Note: the PDK is modified. The flow below ran on IHP SG13G2 with a modified .lib file, in which the cells' delays, pin capacitances and power were randomly rescaled. The results are therefore not those of the original IHP SG13G2. The other PDK files (.lef, .gds, wire RC) are unchanged.

==> src/rtl/mem_arb_pkg.sv <==
// Shared definitions for the unified-memory arbiter: read-owner tags and
// default latency / starvation limits.
package mem_arb_pkg;

    typedef enum logic [1:0] {
        OWN_NONE = 2'd0,
        OWN_I    = 2'd1,
        OWN_D    = 2'd2
    } owner_e;

    localparam int DEF_MEM_LAT    = 2;
    localparam int DEF_STARVE_MAX = 4;

endpackage

==> src/rtl/mem_arb_tagpipe.sv <==
// Owner-tag delay line: a tag entering on an issue cycle leaves exactly
// MEM_LAT cycles later, lined up with the matching memory read data.
module mem_arb_tagpipe
    import mem_arb_pkg::*;
#(
    parameter int MEM_LAT = DEF_MEM_LAT
) (
    input  logic   clk,
    input  logic   rst,
    input  owner_e tag_in,
    output owner_e tag_out
);

    owner_e stage_q [MEM_LAT];
    owner_e stage_d [MEM_LAT];

    // Next stage contents: new tag at the head, everything else moves one step
    always_comb begin
        stage_d[0] = tag_in;
        for (int i = 1; i < MEM_LAT; i++) begin
            stage_d[i] = stage_q[i-1];
        end
    end

    // Stage registers; clearing drops every in-flight read on reset
    always_ff @(posedge clk or negedge rst) begin
        if (!rst) begin
            for (int i = 0; i < MEM_LAT; i++) begin
                stage_q[i] <= OWN_NONE;
            end
        end else begin
            stage_q <= stage_d;
        end
    end

    assign tag_out = stage_q[MEM_LAT-1];

endmodule

==> src/rtl/mem_arbiter.sv <==
// Shares one single-port fixed-latency memory between instruction fetch
// (read-only) and the data port. Data wins by default; a starvation counter
// forces a fetch through after STARVE_MAX back-to-back data wins.
module mem_arbiter
    import mem_arb_pkg::*;
#(
    parameter int ADDR_W     = 10,
    parameter int DATA_W     = 32,
    parameter int MEM_LAT    = DEF_MEM_LAT,
    parameter int STARVE_MAX = DEF_STARVE_MAX
) (
    input  logic              clk,
    input  logic              rst,
    input  logic              i_req,
    input  logic [ADDR_W-1:0] i_addr,
    output logic              i_gnt,
    output logic              i_rvalid,
    output logic [DATA_W-1:0] i_rdata,
    input  logic              d_req,
    input  logic              d_we,
    input  logic [ADDR_W-1:0] d_addr,
    input  logic [DATA_W-1:0] d_wdata,
    output logic              d_gnt,
    output logic              d_rvalid,
    output logic [DATA_W-1:0] d_rdata,
    output logic              mem_en,
    output logic              mem_we,
    output logic [ADDR_W-1:0] mem_addr,
    output logic [DATA_W-1:0] mem_wdata,
    input  logic [DATA_W-1:0] mem_rdata
);

    localparam int              CNT_W   = $clog2(STARVE_MAX + 1);
    localparam logic [CNT_W-1:0] CNT_MAX = CNT_W'(STARVE_MAX);

    logic [CNT_W-1:0] starve_cnt_q;
    logic [CNT_W-1:0] starve_cnt_d;
    logic             force_i;
    logic             grant_i;
    logic             grant_d;
    owner_e           tag_in;
    owner_e           tag_out;

    // Priority: data first unless fetch has waited out its starvation budget;
    // nothing is granted while reset is held
    always_comb begin
        force_i = i_req && (starve_cnt_q == CNT_MAX);
        grant_d = rst && d_req && !force_i;
        grant_i = rst && i_req && !grant_d;
    end

    // Starvation count: grows on data wins over a waiting fetch, saturates,
    // and clears as soon as fetch is served or stops asking
    always_comb begin
        starve_cnt_d = starve_cnt_q;
        if (!i_req || grant_i) begin
            starve_cnt_d = '0;
        end else if (grant_d && (starve_cnt_q != CNT_MAX)) begin
            starve_cnt_d = starve_cnt_q + 1'b1;
        end
    end

    // Starvation counter register
    always_ff @(posedge clk or negedge rst) begin
        if (!rst) begin
            starve_cnt_q <= '0;
        end else begin
            starve_cnt_q <= starve_cnt_d;
        end
    end

    // Memory strobes in the grant cycle; idle cycles drive all zeros
    always_comb begin
        mem_en    = grant_i || grant_d;
        mem_we    = grant_d && d_we;
        mem_addr  = '0;
        mem_wdata = '0;
        tag_in    = OWN_NONE;
        if (grant_i) begin
            mem_addr = i_addr;
            tag_in   = OWN_I;
        end else if (grant_d) begin
            mem_addr = d_addr;
            if (d_we) begin
                mem_wdata = d_wdata;
            end else begin
                tag_in = OWN_D;
            end
        end
    end

    mem_arb_tagpipe #(
        .MEM_LAT (MEM_LAT)
    ) u_tagpipe (
        .clk     (clk),
        .rst     (rst),
        .tag_in  (tag_in),
        .tag_out (tag_out)
    );

    // Return routing: the tag leaving the pipe says whose read data this is
    always_comb begin
        i_rvalid = (tag_out == OWN_I);
        d_rvalid = (tag_out == OWN_D);
        i_rdata  = mem_rdata;
        d_rdata  = mem_rdata;
    end

    assign i_gnt = grant_i;
    assign d_gnt = grant_d;

endmodule

==> config.mk <==
export PLATFORM = ihp-sg13g2
export DESIGN_NAME = mem_arbiter
export DESIGN_NICKNAME = d
export VERILOG_FILES = /design/src/rtl/mem_arb_pkg.sv /design/src/rtl/mem_arb_tagpipe.sv /design/src/rtl/mem_arbiter.sv
export SDC_FILE = /design/constraint.sdc
export NUM_CORES = 1
export LEC_CHECK = 0
export BUFFER_PORTS_ARGS = -buffer_cell sg13g2_buf_4
export CORE_MARGIN = 22
export CORE_UTILIZATION = 29
export DETAILED_ROUTE_END_ITERATION = 7
export HOLD_SLACK_MARGIN = 0.08
export LIB_FILES = /design/modified/sg13g2_stdcell_typ_1p20V_25C.lib
export PLACE_DENSITY = 0.85
export SLEW_MARGIN = 20
export SYNTH_ARGS = -nofsm -noshare
export SYNTH_HDL_FRONTEND = slang
export SYNTH_HIERARCHICAL = 1
export SYNTH_SLANG_ARGS = --single-unit
==> constraint.sdc <==
create_clock -name clk -period 1 [get_ports clk]
set_clock_uncertainty 0.2 [all_clocks]
set_input_delay 0.15 -clock clk [delete_from_list [all_inputs] [get_ports clk]]
set_output_delay 0.15 -clock clk [all_outputs]
set_load 0.05 [all_outputs]
==> ihp-sg13g2_excerpts/config.mk <==
# Some lines of ihp-sg13g2/config.mk
# A value set with ?= is a default, which the design's own settings replace.
export DONT_USE_CELLS += \
sg13g2_lgcp_1 \
sg13g2_sighold \
sg13g2_slgcp_1 \
sg13g2_dfrbp_2
export IO_PLACER_V ?= Metal2
export IO_PLACER_H ?= Metal3
export CORE_MARGIN ?= 17.5
export PLACE_DENSITY ?= 0.65
export MIN_ROUTING_LAYER    ?= Metal2
export MAX_ROUTING_LAYER    ?= Metal5
==> ihp-sg13g2_excerpts/tech.lef <==
# Some lines of ihp-sg13g2/lef/sg13g2_tech.lef
LAYER Metal1
  TYPE ROUTING ;
  DIRECTION HORIZONTAL ;
  PITCH 0.42 ;
  WIDTH 0.16 ;
END Metal1
LAYER Metal2
  TYPE ROUTING ;
  DIRECTION VERTICAL ;
  PITCH 0.48 ;
  WIDTH 0.20 ;
END Metal2
LAYER Metal3
  TYPE ROUTING ;
  DIRECTION HORIZONTAL ;
  PITCH 0.42 ;
  WIDTH 0.20 ;
END Metal3
LAYER Metal4
  TYPE ROUTING ;
  DIRECTION VERTICAL ;
  PITCH 0.48 ;
  WIDTH 0.20 ;
END Metal4
LAYER Metal5
  TYPE ROUTING ;
  DIRECTION HORIZONTAL ;
  PITCH 0.42 ;
  WIDTH 0.20 ;
END Metal5
# Some lines of ihp-sg13g2/lef/sg13g2_stdcell.lef
SITE CoreSite
  CLASS CORE ;
  SIZE 0.48 BY 3.78 ;
END CoreSite
==> ihp-sg13g2_excerpts/setRC.tcl <==
# Some lines of ihp-sg13g2/setRC.tcl
# Resistance in kohm and capacitance in pF, per um of wire. Final timing uses extracted values instead.
set_layer_rc -layer Metal2 -resistance 2.53519E-03 -capacitance 1.69121E-04
set_layer_rc -layer Metal3 -resistance 1.54329E-03 -capacitance 1.82832E-04
set_layer_rc -layer Metal4 -resistance 6.31424E-04 -capacitance 1.66454E-04
set_layer_rc -layer Metal5 -resistance 6.84051E-04 -capacitance 8.57431E-05
set_wire_rc -signal -resistance 2.07259E-03 -capacitance 1.73072E-04
set_wire_rc -clock -resistance 2.48603E-03 -capacitance 1.44812E-04
==> ihp-sg13g2_excerpts/modified/cells.lib <==
/* modified .lib (not the original values) */
/* An excerpt, not the whole library; the values are the modified ones that the flow read. It holds,
   for a selection of cell families, the type with the most instances after synthesis of run 1. Some
   cells of the worst setup path after layout of run 1 are included. Delay tables are given for some
   arcs of that path, cut to the rows and columns near its slews and loads. Further tables are
   examples, with their first few index points only. Everything else is left out. */
/* /design/modified/sg13g2_stdcell_typ_1p20V_25C.lib (modified) */
library (sg13g2_stdcell_typ_1p20V_25C) {
  delay_model : table_lookup;
  capacitive_load_unit (1,pf);
  leakage_power_unit : "1pW";
  time_unit : "1ns";
  voltage_unit : "1V";
  nom_voltage : 1.2;
  power_lut_template (POWER_7x7ds1) {
    variable_1 : input_transition_time;
    variable_2 : total_output_net_capacitance;
  }
  lu_table_template (TIMING_DELAY_7x7ds1) {
    variable_1 : input_net_transition;
    variable_2 : total_output_net_capacitance;
  }
  power_lut_template (passive_POWER_7x1ds1) {
    variable_1 : input_transition_time;
  }
  cell (sg13g2_a21oi_1) {
    area : 9.072;
    cell_leakage_power : 87.0025;
    pin (Y) {
      direction : "output";
      function : "!((A1*A2)+B1)";
      timing () {
        related_pin : "A1";
        timing_sense : negative_unate;
        timing_type : combinational;
        cell_rise (TIMING_DELAY_7x7ds1) {
          index_1 ("0.0186, 0.0966");
          index_2 ("0.001, 0.0234, 0.039");
          values ( \
            "0.0473793, 0.18049, 0.271423", \
            "0.0733743, 0.213274, 0.304635" \
          );
        }
      }
    }
    pin (A1) {
      direction : "input";
      capacitance : 0.00262211;
    }
    pin (A2) {
      direction : "input";
      capacitance : 0.00265306;
    }
    pin (B1) {
      direction : "input";
      capacitance : 0.00250411;
    }
  }
  cell (sg13g2_and2_1) {
    area : 9.072;
    cell_leakage_power : 110.088;
    pin (X) {
      direction : "output";
      function : "(A*B)";
      timing () {
        related_pin : "A";
        timing_sense : positive_unate;
        timing_type : combinational;
        cell_rise (TIMING_DELAY_7x7ds1) {
          index_1 ("0.0186, 0.0966");
          index_2 ("0.001, 0.0234, 0.039");
          values ( \
            "0.0450823, 0.0918558, 0.121574", \
            "0.0669713, 0.114407, 0.144073" \
          );
        }
      }
      internal_power () {
        related_pin : "B";
        rise_power (POWER_7x7ds1) {
          index_1 ("0.0186, 0.0966");
          index_2 ("0.001, 0.0234");
          values ( \
            "0.00508562, 0.00534755", \
            "0.00492517, 0.00515965" \
          );
        }
      }
    }
    pin (A) {
      direction : "input";
      capacitance : 0.0020849;
    }
    pin (B) {
      direction : "input";
      capacitance : 0.00207962;
    }
  }
  cell (sg13g2_buf_1) {
    area : 7.2576;
    cell_leakage_power : 58.468;
    pin (X) {
      direction : "output";
      function : "A";
      internal_power () {
        related_pin : "A";
        rise_power (POWER_7x7ds1) {
          index_1 ("0.0186, 0.0966, 0.174");
          index_2 ("0.001, 0.0234");
          values ( \
            "0.00360008, 0.00385838", \
            "0.00342912, 0.00364084", \
            "0.00345306, 0.00360837" \
          );
        }
      }
    }
    pin (A) {
      direction : "input";
      capacitance : 0.0026708;
    }
  }
  cell (sg13g2_buf_4) {
    area : 14.5152;
    pin (X) {
      direction : "output";
      function : "A";
      timing () {
        related_pin : "A";
        timing_sense : positive_unate;
        timing_type : combinational;
        cell_fall (TIMING_DELAY_7x7ds1) {
          index_1 ("0.0186, 0.0966");
          index_2 ("0.001, 0.0936");
          values ( \
            "0.0505801, 0.102583", \
            "0.0808745, 0.133695" \
          );
        }
      }
    }
    pin (A) {
      direction : "input";
      capacitance : 0.00436854;
    }
  }
  cell (sg13g2_buf_8) {
    area : 23.5872;
    pin (X) {
      direction : "output";
      function : "A";
      timing () {
        related_pin : "A";
        timing_sense : positive_unate;
        timing_type : combinational;
        cell_fall (TIMING_DELAY_7x7ds1) {
          index_1 ("0.0186, 0.0966");
          index_2 ("0.001, 0.1872, 0.312");
          values ( \
            "0.051063, 0.104153, 0.133085", \
            "0.0811604, 0.13523, 0.16421" \
          );
        }
      }
    }
    pin (A) {
      direction : "input";
      capacitance : 0.0101076;
    }
  }
  cell (sg13g2_dfrbpq_1) {
    area : 48.9888;
    cell_leakage_power : 290.994;
    pin (Q) {
      direction : "output";
      function : "IQ";
    }
    pin (CLK) {
      direction : "input";
      capacitance : 0.00312974;
      internal_power () {
        rise_power (passive_POWER_7x1ds1) {
          index_1 ("0.0186, 0.0966");
          values ( \
            "0.00718042, 0.00692933" \
          );
        }
      }
    }
    pin (D) {
      direction : "input";
      capacitance : 0.00160417;
    }
    pin (RESET_B) {
      direction : "input";
      capacitance : 0.00574793;
    }
    ff (IQ,IQN) {
      clear : "RESET_B'";
      clocked_on : "CLK";
      next_state : "D";
    }
  }
  cell (sg13g2_dfrbpq_2) {
    area : 50.8032;
    pin (Q) {
      direction : "output";
      function : "IQ";
      timing () {
        related_pin : "CLK";
        timing_sense : non_unate;
        timing_type : rising_edge;
        cell_fall (TIMING_DELAY_7x7ds1) {
          index_1 ("0.0186, 0.0966, 0.174");
          index_2 ("0.001, 0.0468");
          values ( \
            "0.126765, 0.174168", \
            "0.155323, 0.202672", \
            "0.174563, 0.221908" \
          );
        }
      }
    }
    pin (CLK) {
      direction : "input";
      capacitance : 0.00314034;
    }
    pin (D) {
      direction : "input";
      capacitance : 0.00160831;
    }
    pin (RESET_B) {
      direction : "input";
      capacitance : 0.00579771;
    }
    ff (IQ,IQN) {
      clear : "RESET_B'";
      clocked_on : "CLK";
      next_state : "D";
    }
  }
  cell (sg13g2_inv_1) {
    area : 5.4432;
    cell_leakage_power : 68.6735;
    pin (Y) {
      direction : "output";
      function : "!(A)";
      timing () {
        related_pin : "A";
        timing_sense : negative_unate;
        timing_type : combinational;
        cell_rise (TIMING_DELAY_7x7ds1) {
          index_1 ("0.0186, 0.0966, 0.174");
          index_2 ("0.001, 0.0234");
          values ( \
            "0.0152179, 0.0628237", \
            "0.0294767, 0.0942605", \
            "0.0365999, 0.119162" \
          );
        }
      }
    }
    pin (A) {
      direction : "input";
      capacitance : 0.00223661;
    }
  }
  cell (sg13g2_mux2_1) {
    area : 18.144;
    cell_leakage_power : 179.827;
    pin (X) {
      direction : "output";
      function : "(!S*A0)+(S*A1)";
      timing () {
        related_pin : "A0";
        timing_sense : positive_unate;
        timing_type : combinational;
        cell_rise (TIMING_DELAY_7x7ds1) {
          index_1 ("0.0186, 0.0966, 0.174");
          index_2 ("0.001, 0.0234, 0.039");
          values ( \
            "0.0668757, 0.126655, 0.16423", \
            "0.0969375, 0.156998, 0.194655", \
            "0.117394, 0.178211, 0.215989" \
          );
        }
      }
    }
    pin (A0) {
      direction : "input";
      capacitance : 0.00289177;
    }
    pin (A1) {
      direction : "input";
      capacitance : 0.00299999;
    }
    pin (S) {
      direction : "input";
      capacitance : 0.00525232;
    }
  }
  cell (sg13g2_nand2_1) {
    area : 7.2576;
    cell_leakage_power : 44.6851;
    pin (Y) {
      direction : "output";
      function : "!(A*B)";
    }
    pin (A) {
      direction : "input";
      capacitance : 0.00314566;
    }
    pin (B) {
      direction : "input";
      capacitance : 0.00324615;
    }
  }
  cell (sg13g2_nand3_1) {
    area : 9.072;
    pin (Y) {
      direction : "output";
      function : "!(A*B*C)";
      timing () {
        related_pin : "A";
        timing_sense : negative_unate;
        timing_type : combinational;
        cell_fall (TIMING_DELAY_7x7ds1) {
          index_1 ("0.0186, 0.0966");
          index_2 ("0.001, 0.0234, 0.039");
          values ( \
            "0.0298721, 0.122565, 0.185848", \
            "0.047206, 0.147615, 0.211258" \
          );
        }
      }
    }
    pin (A) {
      direction : "input";
      capacitance : 0.00313895;
    }
    pin (B) {
      direction : "input";
      capacitance : 0.00328034;
    }
    pin (C) {
      direction : "input";
      capacitance : 0.0032473;
    }
  }
  cell (sg13g2_nor2b_1) {
    area : 9.072;
    cell_leakage_power : 108.114;
    pin (Y) {
      direction : "output";
      function : "!(A+!B_N)";
      timing () {
        related_pin : "A";
        timing_sense : negative_unate;
        timing_type : combinational;
        cell_rise (TIMING_DELAY_7x7ds1) {
          index_1 ("0.0186, 0.0966");
          index_2 ("0.001, 0.0234");
          values ( \
            "0.0268447, 0.127747", \
            "0.0442731, 0.154554" \
          );
        }
      }
    }
    pin (A) {
      direction : "input";
      capacitance : 0.00315736;
    }
    pin (B_N) {
      direction : "input";
      capacitance : 0.0024472;
    }
  }
  cell (sg13g2_o21ai_1) {
    area : 9.072;
    cell_leakage_power : 79.7832;
    pin (Y) {
      direction : "output";
      function : "!((A1+A2)*B1)";
      timing () {
        related_pin : "A1";
        timing_sense : negative_unate;
        timing_type : combinational;
        cell_rise (TIMING_DELAY_7x7ds1) {
          index_1 ("0.0186, 0.0966");
          index_2 ("0.001, 0.0234, 0.039");
          values ( \
            "0.0695152, 0.232572, 0.344223", \
            "0.0991622, 0.266273, 0.378219" \
          );
        }
      }
    }
    pin (A1) {
      direction : "input";
      capacitance : 0.00333783;
    }
    pin (A2) {
      direction : "input";
      capacitance : 0.00330719;
    }
    pin (B1) {
      direction : "input";
      capacitance : 0.00317753;
    }
  }
}
Results with the modified .lib:
# Word level (Yosys, flattened, before mapping)
# Index checks and enable logic that the tools add are counted.
# word_totals
in_bits,89
regBits,7
# op_classes
n_mux,10
addsub,1
n_eq_ne,4
n_reduce_logical,13
# ops
operator,n
$mux 32,3
$mux 10,2
$logic_and 1x1->1,7
$mux 2,3
$mux 3,2
$add 3x1->3 const B,1
$eq 3x3->1 const B,1
$logic_not 1->1,3
$ne 3x3->1 const B,1
$eq 2x1->1 const B,1
$eq 2x2->1 const B,1
$logic_or 1x1->1,2
$reduce_bool 2->1,1

# Longest topological paths before layout
# Gate-level depths: netlist of run 1.
# logic_depth
ltp_word,8
depth_mapped,6

# By module
# Netlist of run 1, hierarchy kept.
# modules_own_cells
module,cells_per_inst,n_inst,area_per_inst_um2,seq_area_each_um2
mem_arbiter,165,1,1509.6,147.0
mem_arb_tagpipe,4,1,196.0,196.0

# Worst setup path before layout of run 1
# OpenSTA, ideal clock, no wires.
# synth_path
path_type,reg2out
start,reg starve_cnt_q[1]
end,out mem_addr[0]
path_stages_with_launch,6
required_ps,650
setup_slack_ps,-226
arrival_time_ps,876
cell_sequence,dfrbpq_1 > nand2b_1 > o21ai_1 > nand3_1 > buf_4 > o21ai_1
# synth_via
elab_chain_len,7
word_cells_on_any_way,8
classes_between,1 x eq/ne; 2 x mux; 5 x reduce/logical
# synth_rtl
item,line_no,source
"start, declared",mem_arbiter.sv:36,logic [CNT_W-1:0] starve_cnt_q;
"start signal, assigned",mem_arbiter.sv:68,starve_cnt_q <= starve_cnt_d;
$eq 3x3->1 (*),mem_arbiter.sv:47,force_i = i_req && (starve_cnt_q == CNT_MAX);
$logic_and 1x1->1 (*),mem_arbiter.sv:47,
$logic_not 1->1 (*),mem_arbiter.sv:48,grant_d = rst && d_req && !force_i;
$logic_and 1x1->1 (*),mem_arbiter.sv:48,
$logic_not 1->1,mem_arbiter.sv:49,grant_i = rst && i_req && !grant_d;
$logic_and 1x1->1,mem_arbiter.sv:49,
$mux 10 (*),mem_arbiter.sv:79,if (grant_i) begin
"end, declared",mem_arbiter.sv:28,"output logic [ADDR_W-1:0] mem_addr,"
# Mark *: on every way between the ends. The rest lies on a longest branch, timed or not.

# Worst setup path in the final report of run 1
# layout_path
start,reg starve_cnt_q[1]
end,out mem_addr[9]
# The elaborated chain is that of the path after synthesis.

# Use of the excerpt's cells after synthesis of run 1
# synth_cells_by_type
lib_cell,n,area_um2
buf_1,64,464.5
and2_1,33,299.4
inv_1,15,81.6
o21ai_1,13,117.9
nand2_1,12,87.1
dfrbpq_1,7,342.9
buf_8,4,94.3
a21oi_1,4,36.3
nor2b_1,4,36.3
nand3_1,2,18.1
mux2_1,1,18.1
buf_4,1,14.5
types not in the excerpt (8),9,94.3
total,169,1705.5

# Slew, load and delay along the final worst setup path of run 1
# Loads are pin plus wire capacitance. Wire resistance can move a delay away from a plain table lookup.
# layout_launch
path_type,reg2out
launch_clock_arrival_ns,0.1283
# layout_arcs
lib_cell,pins,edges,wire_delay_in_ns,input_slew_ns,fanout,load_cap_pF,arc_delay_ns
dfrbpq_2,CLK -> Q,rise -> fall,0.0000,0.0269,2,0.0103,0.1393
nand2b_1,A_N -> Y,fall -> fall,0.0002,0.0224,2,0.0087,0.0661
o21ai_1,A1 -> Y,fall -> rise,0.0001,0.0428,1,0.0047,0.1059
nand3_1,A -> Y,rise -> fall,0.0000,0.0879,1,0.0061,0.0680
buf_4,A -> X,fall -> fall,0.0001,0.0557,3,0.0358,0.0845
buf_8,A -> X,fall -> fall,0.0002,0.0336,2,0.0078,0.0588
o21ai_1,A1 -> Y,fall -> rise,0.0001,0.0155,1,0.0063,0.1070
buf_4,A -> X,rise -> rise,0.0001,0.0988,1,0.0560,0.1280
# layout_capture
arrival_time_ns,0.8881
required_ns,0.6500
setup_slack_ns,-0.2381

Results with the modified .lib:
==> impl_metrics.json, run 1 <==
{
  "route.metal4.wl_um": 76,
  "power_frac_comb": 0.490,
  "mostFrequentLayoutCells": "buf_4, buf_8, and2_2",
  "yosys_warnings": 4,
  "synth_comb_area_leader": "buffers and inverters",
  "cp-end-kind": "output pin",
  "syn-num-nets": 258,
  "post-route-drc-count": 0,
  "drv_cap": 0,
  "yosys.area.top_type": "buf_1",
  "p_seq_frac": 0.318,
  "gr-total-overflow": 0,
  "hpwl_um": 5490,
  "drt_iter0_drc": 42,
  "drt_wl_total_um": 6610,
  "start_util": 0.296,
  "worst_pin_slew_ns": 0.155,
  "drive_gt1_frac": 0.603,
  "final_common_cell": "buf_4",
  "synth_top_area_frac": 0.272,
  "switchingPower_uw": 293,
  "num-fill-cells": 291,
  "synth_xor_area_frac": 0,
  "path_max_fanout": 3,
  "status": "finished, violations left",
  "netlist_top_cells_area": "buf_1, dfrbpq_1, and2_1",
  "dr.pass1.iters": 4,
  "failed_checks": "setup timing",
  "yosys.area_share.simple": 0.300,
  "netSwitchingFraction": 0.362,
  "root_buffer": "buf_4",
  "vdd_drop_max_mv": 2.78,
  "period_minus_slack_ns": 1.24,
  "vias": 1165,
  "max-slew-margin-rel": 0.938,
  "p_per_area_mw_per_mm2": 225,
  "required_ns": 0.65,
  "grt_pass1_vias": 1243,
  "drv_fanout": 0,
  "grt_usage": 0.0613,
  "clkPwrFrac": 0.192,
  "min_period_over_period": 1.24,
  "finalSetupViolations": 45,
  "num_rows": 20,
  "tns_ns": -8.45,
  "clk_latency_ns": 0.13,
  "diodes": 0,
  "synth_compound_area_frac": 0.0989,
  "clock_path_buffers": 2,
  "multi_input_area_um2": 735,
  "fin_nets": 337,
  "ys_seq_area_frac": 0.201,
  "io_pins": 201,
  "synth_area_mm2": 0.00171,
  "grt_pass1_wl_um": 9380,
  "whs_ns": 0.100,
  "syn_to_final_growth_pct": 111,
  "intPower_uw": 515,
  "rsz0062_at_grt": "yes",
  "clock_sinks": 7,
  "yosysUniqueCellTypes": 20,
  "core_mm2": 0.00577,
  "clk_pin_slew_ns": 0.03,
  "worstSetupPathType": "reg2out",
  "routed_via_density": 4.72,
  "synth-main-ff-cell": "dfrbpq_1",
  "syn_area_per_cell_um2": 10.1,
  "synth_seq_cells": 7,
  "worst_slack_ns": -0.238,
  "ant_nets": 0,
  "wl_per_cell_um": 26.8,
  "hp-class": "in2out",
  "antenna_found_initial": 0,
  "dieArea_mm2": 0.0146,
  "muxShareOfSynthArea": 0.0106,
  "die_w_um": 121,
  "syn_inst": 169,
  "numPortBuffers": 104,
  "htreeDepth": 1,
  "tritoncts": "done",
  "placed_cells": 226,
  "fmax_mhz": 808,
  "dp_slack_ns": -0.143,
  "startpoint_type": "flip-flop",
  "place_congestion": 0.598,
  "metal2_length_um": 3650,
  "cts_made_buffers": 3,
  "die_h_um": 121,
  "maxSlewViolCount": 0,
  "finalHoldViolations": 0,
  "leakagePower_uw": 0.105,
  "ff_latch_area_um2": 347,
  "metal3WireLength_um": 2890,
  "fin_cells": 247,
  "grt_max_degree": 9,
  "nWellTaps": 0,
  "worstPathArrival_ns": 0.89
}
sequential cells by signal, summed over array words and instances (netlist names):
register / cells
starve_cnt_q: 3
u_tagpipe/stage_d: 2
u_tagpipe/tag_out: 2
final timing paths:
check,start,to,slack [ns],depth (start not counted)
setup reg to reg,starve_cnt_q[1],u_tagpipe/stage_d[0],0.07,8
setup / recovery,starve_cnt_q[1],mem_addr[9],-0.24,7
hold / removal,mem_rdata[23],d_rdata[23],0.10,0
hold reg to reg,starve_cnt_q[0],starve_cnt_q[0],0.13,3
max in group asynchronous,rst,starve_cnt_q[1],0.27,4
min in group asynchronous,rst,starve_cnt_q[0],0.19,3
kinds of logic (layout without fill, tap and decap cells):
logic type             count (synthesis)  count (layout)
AO/OA/AOI/OAI                         18              18
buffers and inverters                 85             163
flip-flops                             7               7
multiplexers                           1               1
AND/OR/NAND/NOR                       58              58
power groups by stage:
stage	combinational (uW)	clock (uW)	sequential, uW
6_report	396	155	257
5_1_grt	421	170	258
4_1_cts	391	156	256
3_5_place_dp	335	0	259
3_3_place_gp	330	0	258
2_1_floorplan	423	0	258
layout make-up:
type                            count  area share
Sequential cell                     7      0.0965
Multi-Input combinational cell     77       0.205
Timing Repair Buffer              144       0.661
Inverter                           15      0.0232
Clock buffer                        4      0.0147
metal layers:
metal | track usage | vias up | share of wire
Metal2 | 0.152 | 535 | 0.55
Metal1 | - | 610 | -
Metal3 | 0.0993 | 20 | 0.44
Metal5 | 0 | - | 0
Metal4 | 0 | 0 | 0.011
synth_stat cells (all sizes together) (2+ instances only):
library cell   n
a21oi          5
and2          33
buf           70
dfrbpq         7
inv           15
nand2         12
nand3          2
nor2           2
nor2b          5
o21ai         13
critical path, stage by stage, from the launching register on:
cell	delay [ns]
dfrbpq_2	0.14
nand2b_1	0.07
o21ai_1	0.11
nand3_1	0.07
buf_4	0.08
buf_8	0.06
o21ai_1	0.11
buf_4	0.13
stage by stage:
stage                     total power (uW)   util  area (um^2)
after floorplan                        681      -         1720
after global placement                 589  0.499         2880
after detailed placement               594  0.499         2880
after CTS                              804  0.610         3520
after global routing                   849  0.622         3590
final                                  808  0.622         3590
timing repair:
action	CTS	global route
setup endpoints to repair	45	45
setup buffers	9	3
pin swaps	27	5
hold buffers	6	0
endpoints found under the hold margin	6	0
resized for setup	52	12
No activity file was read; power rests on OpenSTA's default activity.
==> run 2: changes to the inputs <==
SETUP_SLACK_MARGIN = 0.4   (was default)
Results with the modified .lib:
==> run 2 against run 1 <==
The flow finishes with violations (hold timing, setup timing); global-route usage grew 0.35 points; die area unchanged; clock power about the same; core utilization grew 2.6 points; combinational power rose by 5.1%; cell area rose by 4.2%; setup slack got worse by 0.035 ns; first-iteration DRC count is 26% higher; critical path type unchanged; largest power group unchanged; highest routed layer unchanged.
==> impl_metrics.json, run 2 (synthesized netlist as in run 1, its figures left out) <==
{
  "status": "finished, violations left",
  "failed_checks": "hold timing, setup timing",
  "min_period_over_period": 1.27,
  "dieArea_mm2": 0.0146,
  "ant_nets": 0,
  "nWellTaps": 0,
  "htreeDepth": 1,
  "mostFrequentLayoutCells": "buf_4, buf_8, and2_2",
  "start_util": 0.296,
  "vdd_drop_max_mv": 1.39,
  "regMostFlops": "starve_cnt_q",
  "clock_path_buffers": 2,
  "gr-total-overflow": 0,
  "max-slew-margin-rel": 0.952,
  "drt_wl_total_um": 7070,
  "vias": 1144,
  "timing.rr.end": "starve_cnt_q[2]",
  "cts_made_buffers": 3,
  "grt_pass1_vias": 1292,
  "drt_iter0_drc": 53,
  "place_congestion": 0.606,
  "reg2reg_depth": 14,
  "whs_path_depth": 2,
  "die_h_um": 121,
  "finalHoldViolations": 3,
  "final_common_cell": "buf_4",
  "maxSlewViolCount": 0,
  "largest_register_ffs": 3,
  "placed_area_mm2": 0.00286,
  "core_mm2": 0.00577,
  "stdcell_area_mm2": 0.00374,
  "root_buffer": "buf_4",
  "numPortBuffers": 104,
  "grt_usage": 0.0647,
  "crit_start": "starve_cnt_q[1]",
  "leakagePower_uw": 0.102,
  "worstSetupPathType": "reg2out",
  "reg2reg_slack_ns": -0.26,
  "finalSetupViolations": 46,
  "cp-end-kind": "output pin",
  "p_per_area_mw_per_mm2": 221,
  "grt_pass1_wl_um": 9940,
  "worst_pin_slew_ns": 0.121,
  "syn_to_final_growth_pct": 119,
  "rsz0062_at_grt": "yes",
  "total_power_uw": 826,
  "grt_max_degree": 9,
  "dr.pass1.iters": 4,
  "required_ns": 0.65,
  "whs_ns": -0.0836,
  "drv_fanout": 0,
  "worst_slack_ns": -0.273,
  "clock_sinks": 7,
  "hp-class": "in2reg",
  "post-route-drc-count": 0,
  "antenna_found_initial": 0,
  "path_max_fanout": 8,
  "multi_input_area_um2": 777,
  "holdPathEnd": "u_tagpipe/stage_d[1]",
  "fmax_mhz": 786,
  "tritoncts": "done",
  "drive_gt1_frac": 0.717,
  "hpwl_um": 5570,
  "wl_per_cell_um": 29.0,
  "drv_cap": 0,
  "worstPathArrival_ns": 0.92,
  "fin_nets": 334,
  "startpoint_type": "flip-flop",
  "num-fill-cells": 291,
  "io_pins": 201,
  "die_w_um": 121,
  "holdCritStartpoint": "d_we",
  "diodes": 0,
  "utilization": 0.649,
  "num_rows": 20,
  "clk_latency_ns": 0.13,
  "tns_ns": -11.64,
  "period_minus_slack_ns": 1.27,
  "clk_pin_slew_ns": 0.03,
  "reg2reg_from": "starve_cnt_q[1]",
  "ff_latch_area_um2": 350,
  "routed_via_density": 4.69
}
==> run 2: timing repair <==
item | in CTS | in global routing
endpoints found under the hold margin | 6 | 6
cloned | 0 | 0
pin swaps | 8 | 5
setup endpoints to repair | 60 | 53
setup buffers | 14 | 5
gates resized for setup | 69 | 10
==> run 2: through the flow <==
| step | hold slack, ns | setup WS, ns | instances |
|---|---|---|---|
| 2_1_floorplan | -0.0609 | -0.222 | 169 |
| 3_3_place_gp | -0.0606 | -0.109 | 221 |
| 3_5_place_dp | -0.0605 | -0.127 | 221 |
| 4_1_cts | -0.0854 | -0.219 | 239 |
| 5_1_grt | -0.0883 | -0.335 | 244 |
| 6_report | -0.0836 | -0.273 | 244 |
==> run 2: final cells by class <==
type,instances,share of cell area
clock buffer,4,0.0141
inverter,15,0.0242
multi-input combinational,77,0.207
sequential,7,0.0936
timing repair buffer,141,0.661
==> run 2: how the worst max path moves through the flow <==
stage / end / slack, ns / cells past startpoint
after CTS: mem_addr[2] / -0.22 / 6
after global routing: mem_addr[0] / -0.34 / 7
after global placement: mem_wdata[23] / -0.11 / 7
after detailed placement: mem_wdata[13] / -0.13 / 7
after floorplan: mem_addr[0] / -0.22 / 5
final: mem_addr[0] / -0.27 / 7
==> run 2: critical path, stage by stage (launching register included) <==
cell	delay [ns]
dfrbpq_2	0.14
nand2b_1	0.06
buf_1	0.06
o21ai_1	0.10
nand3_1	0.08
buf_4	0.09
o21ai_1	0.12
buf_4	0.14
==> run 2: layer usage <==
metal / up-vias / wire length (um) / GRT usage
Metal5: - / 0 / 0
Metal4: 0 / 40 / 0.00134
Metal3: 14 / 3110 / 0.105
Metal2: 522 / 3920 / 0.160
Metal1: 608 / - / -
==> run 2: power breakdown <==
group	total, uW	switching, uW	internal, uW
Sequential	258	3.27	255
Clock	152	71.2	81.1
Combinational	416	221	194
Total	826	296	530
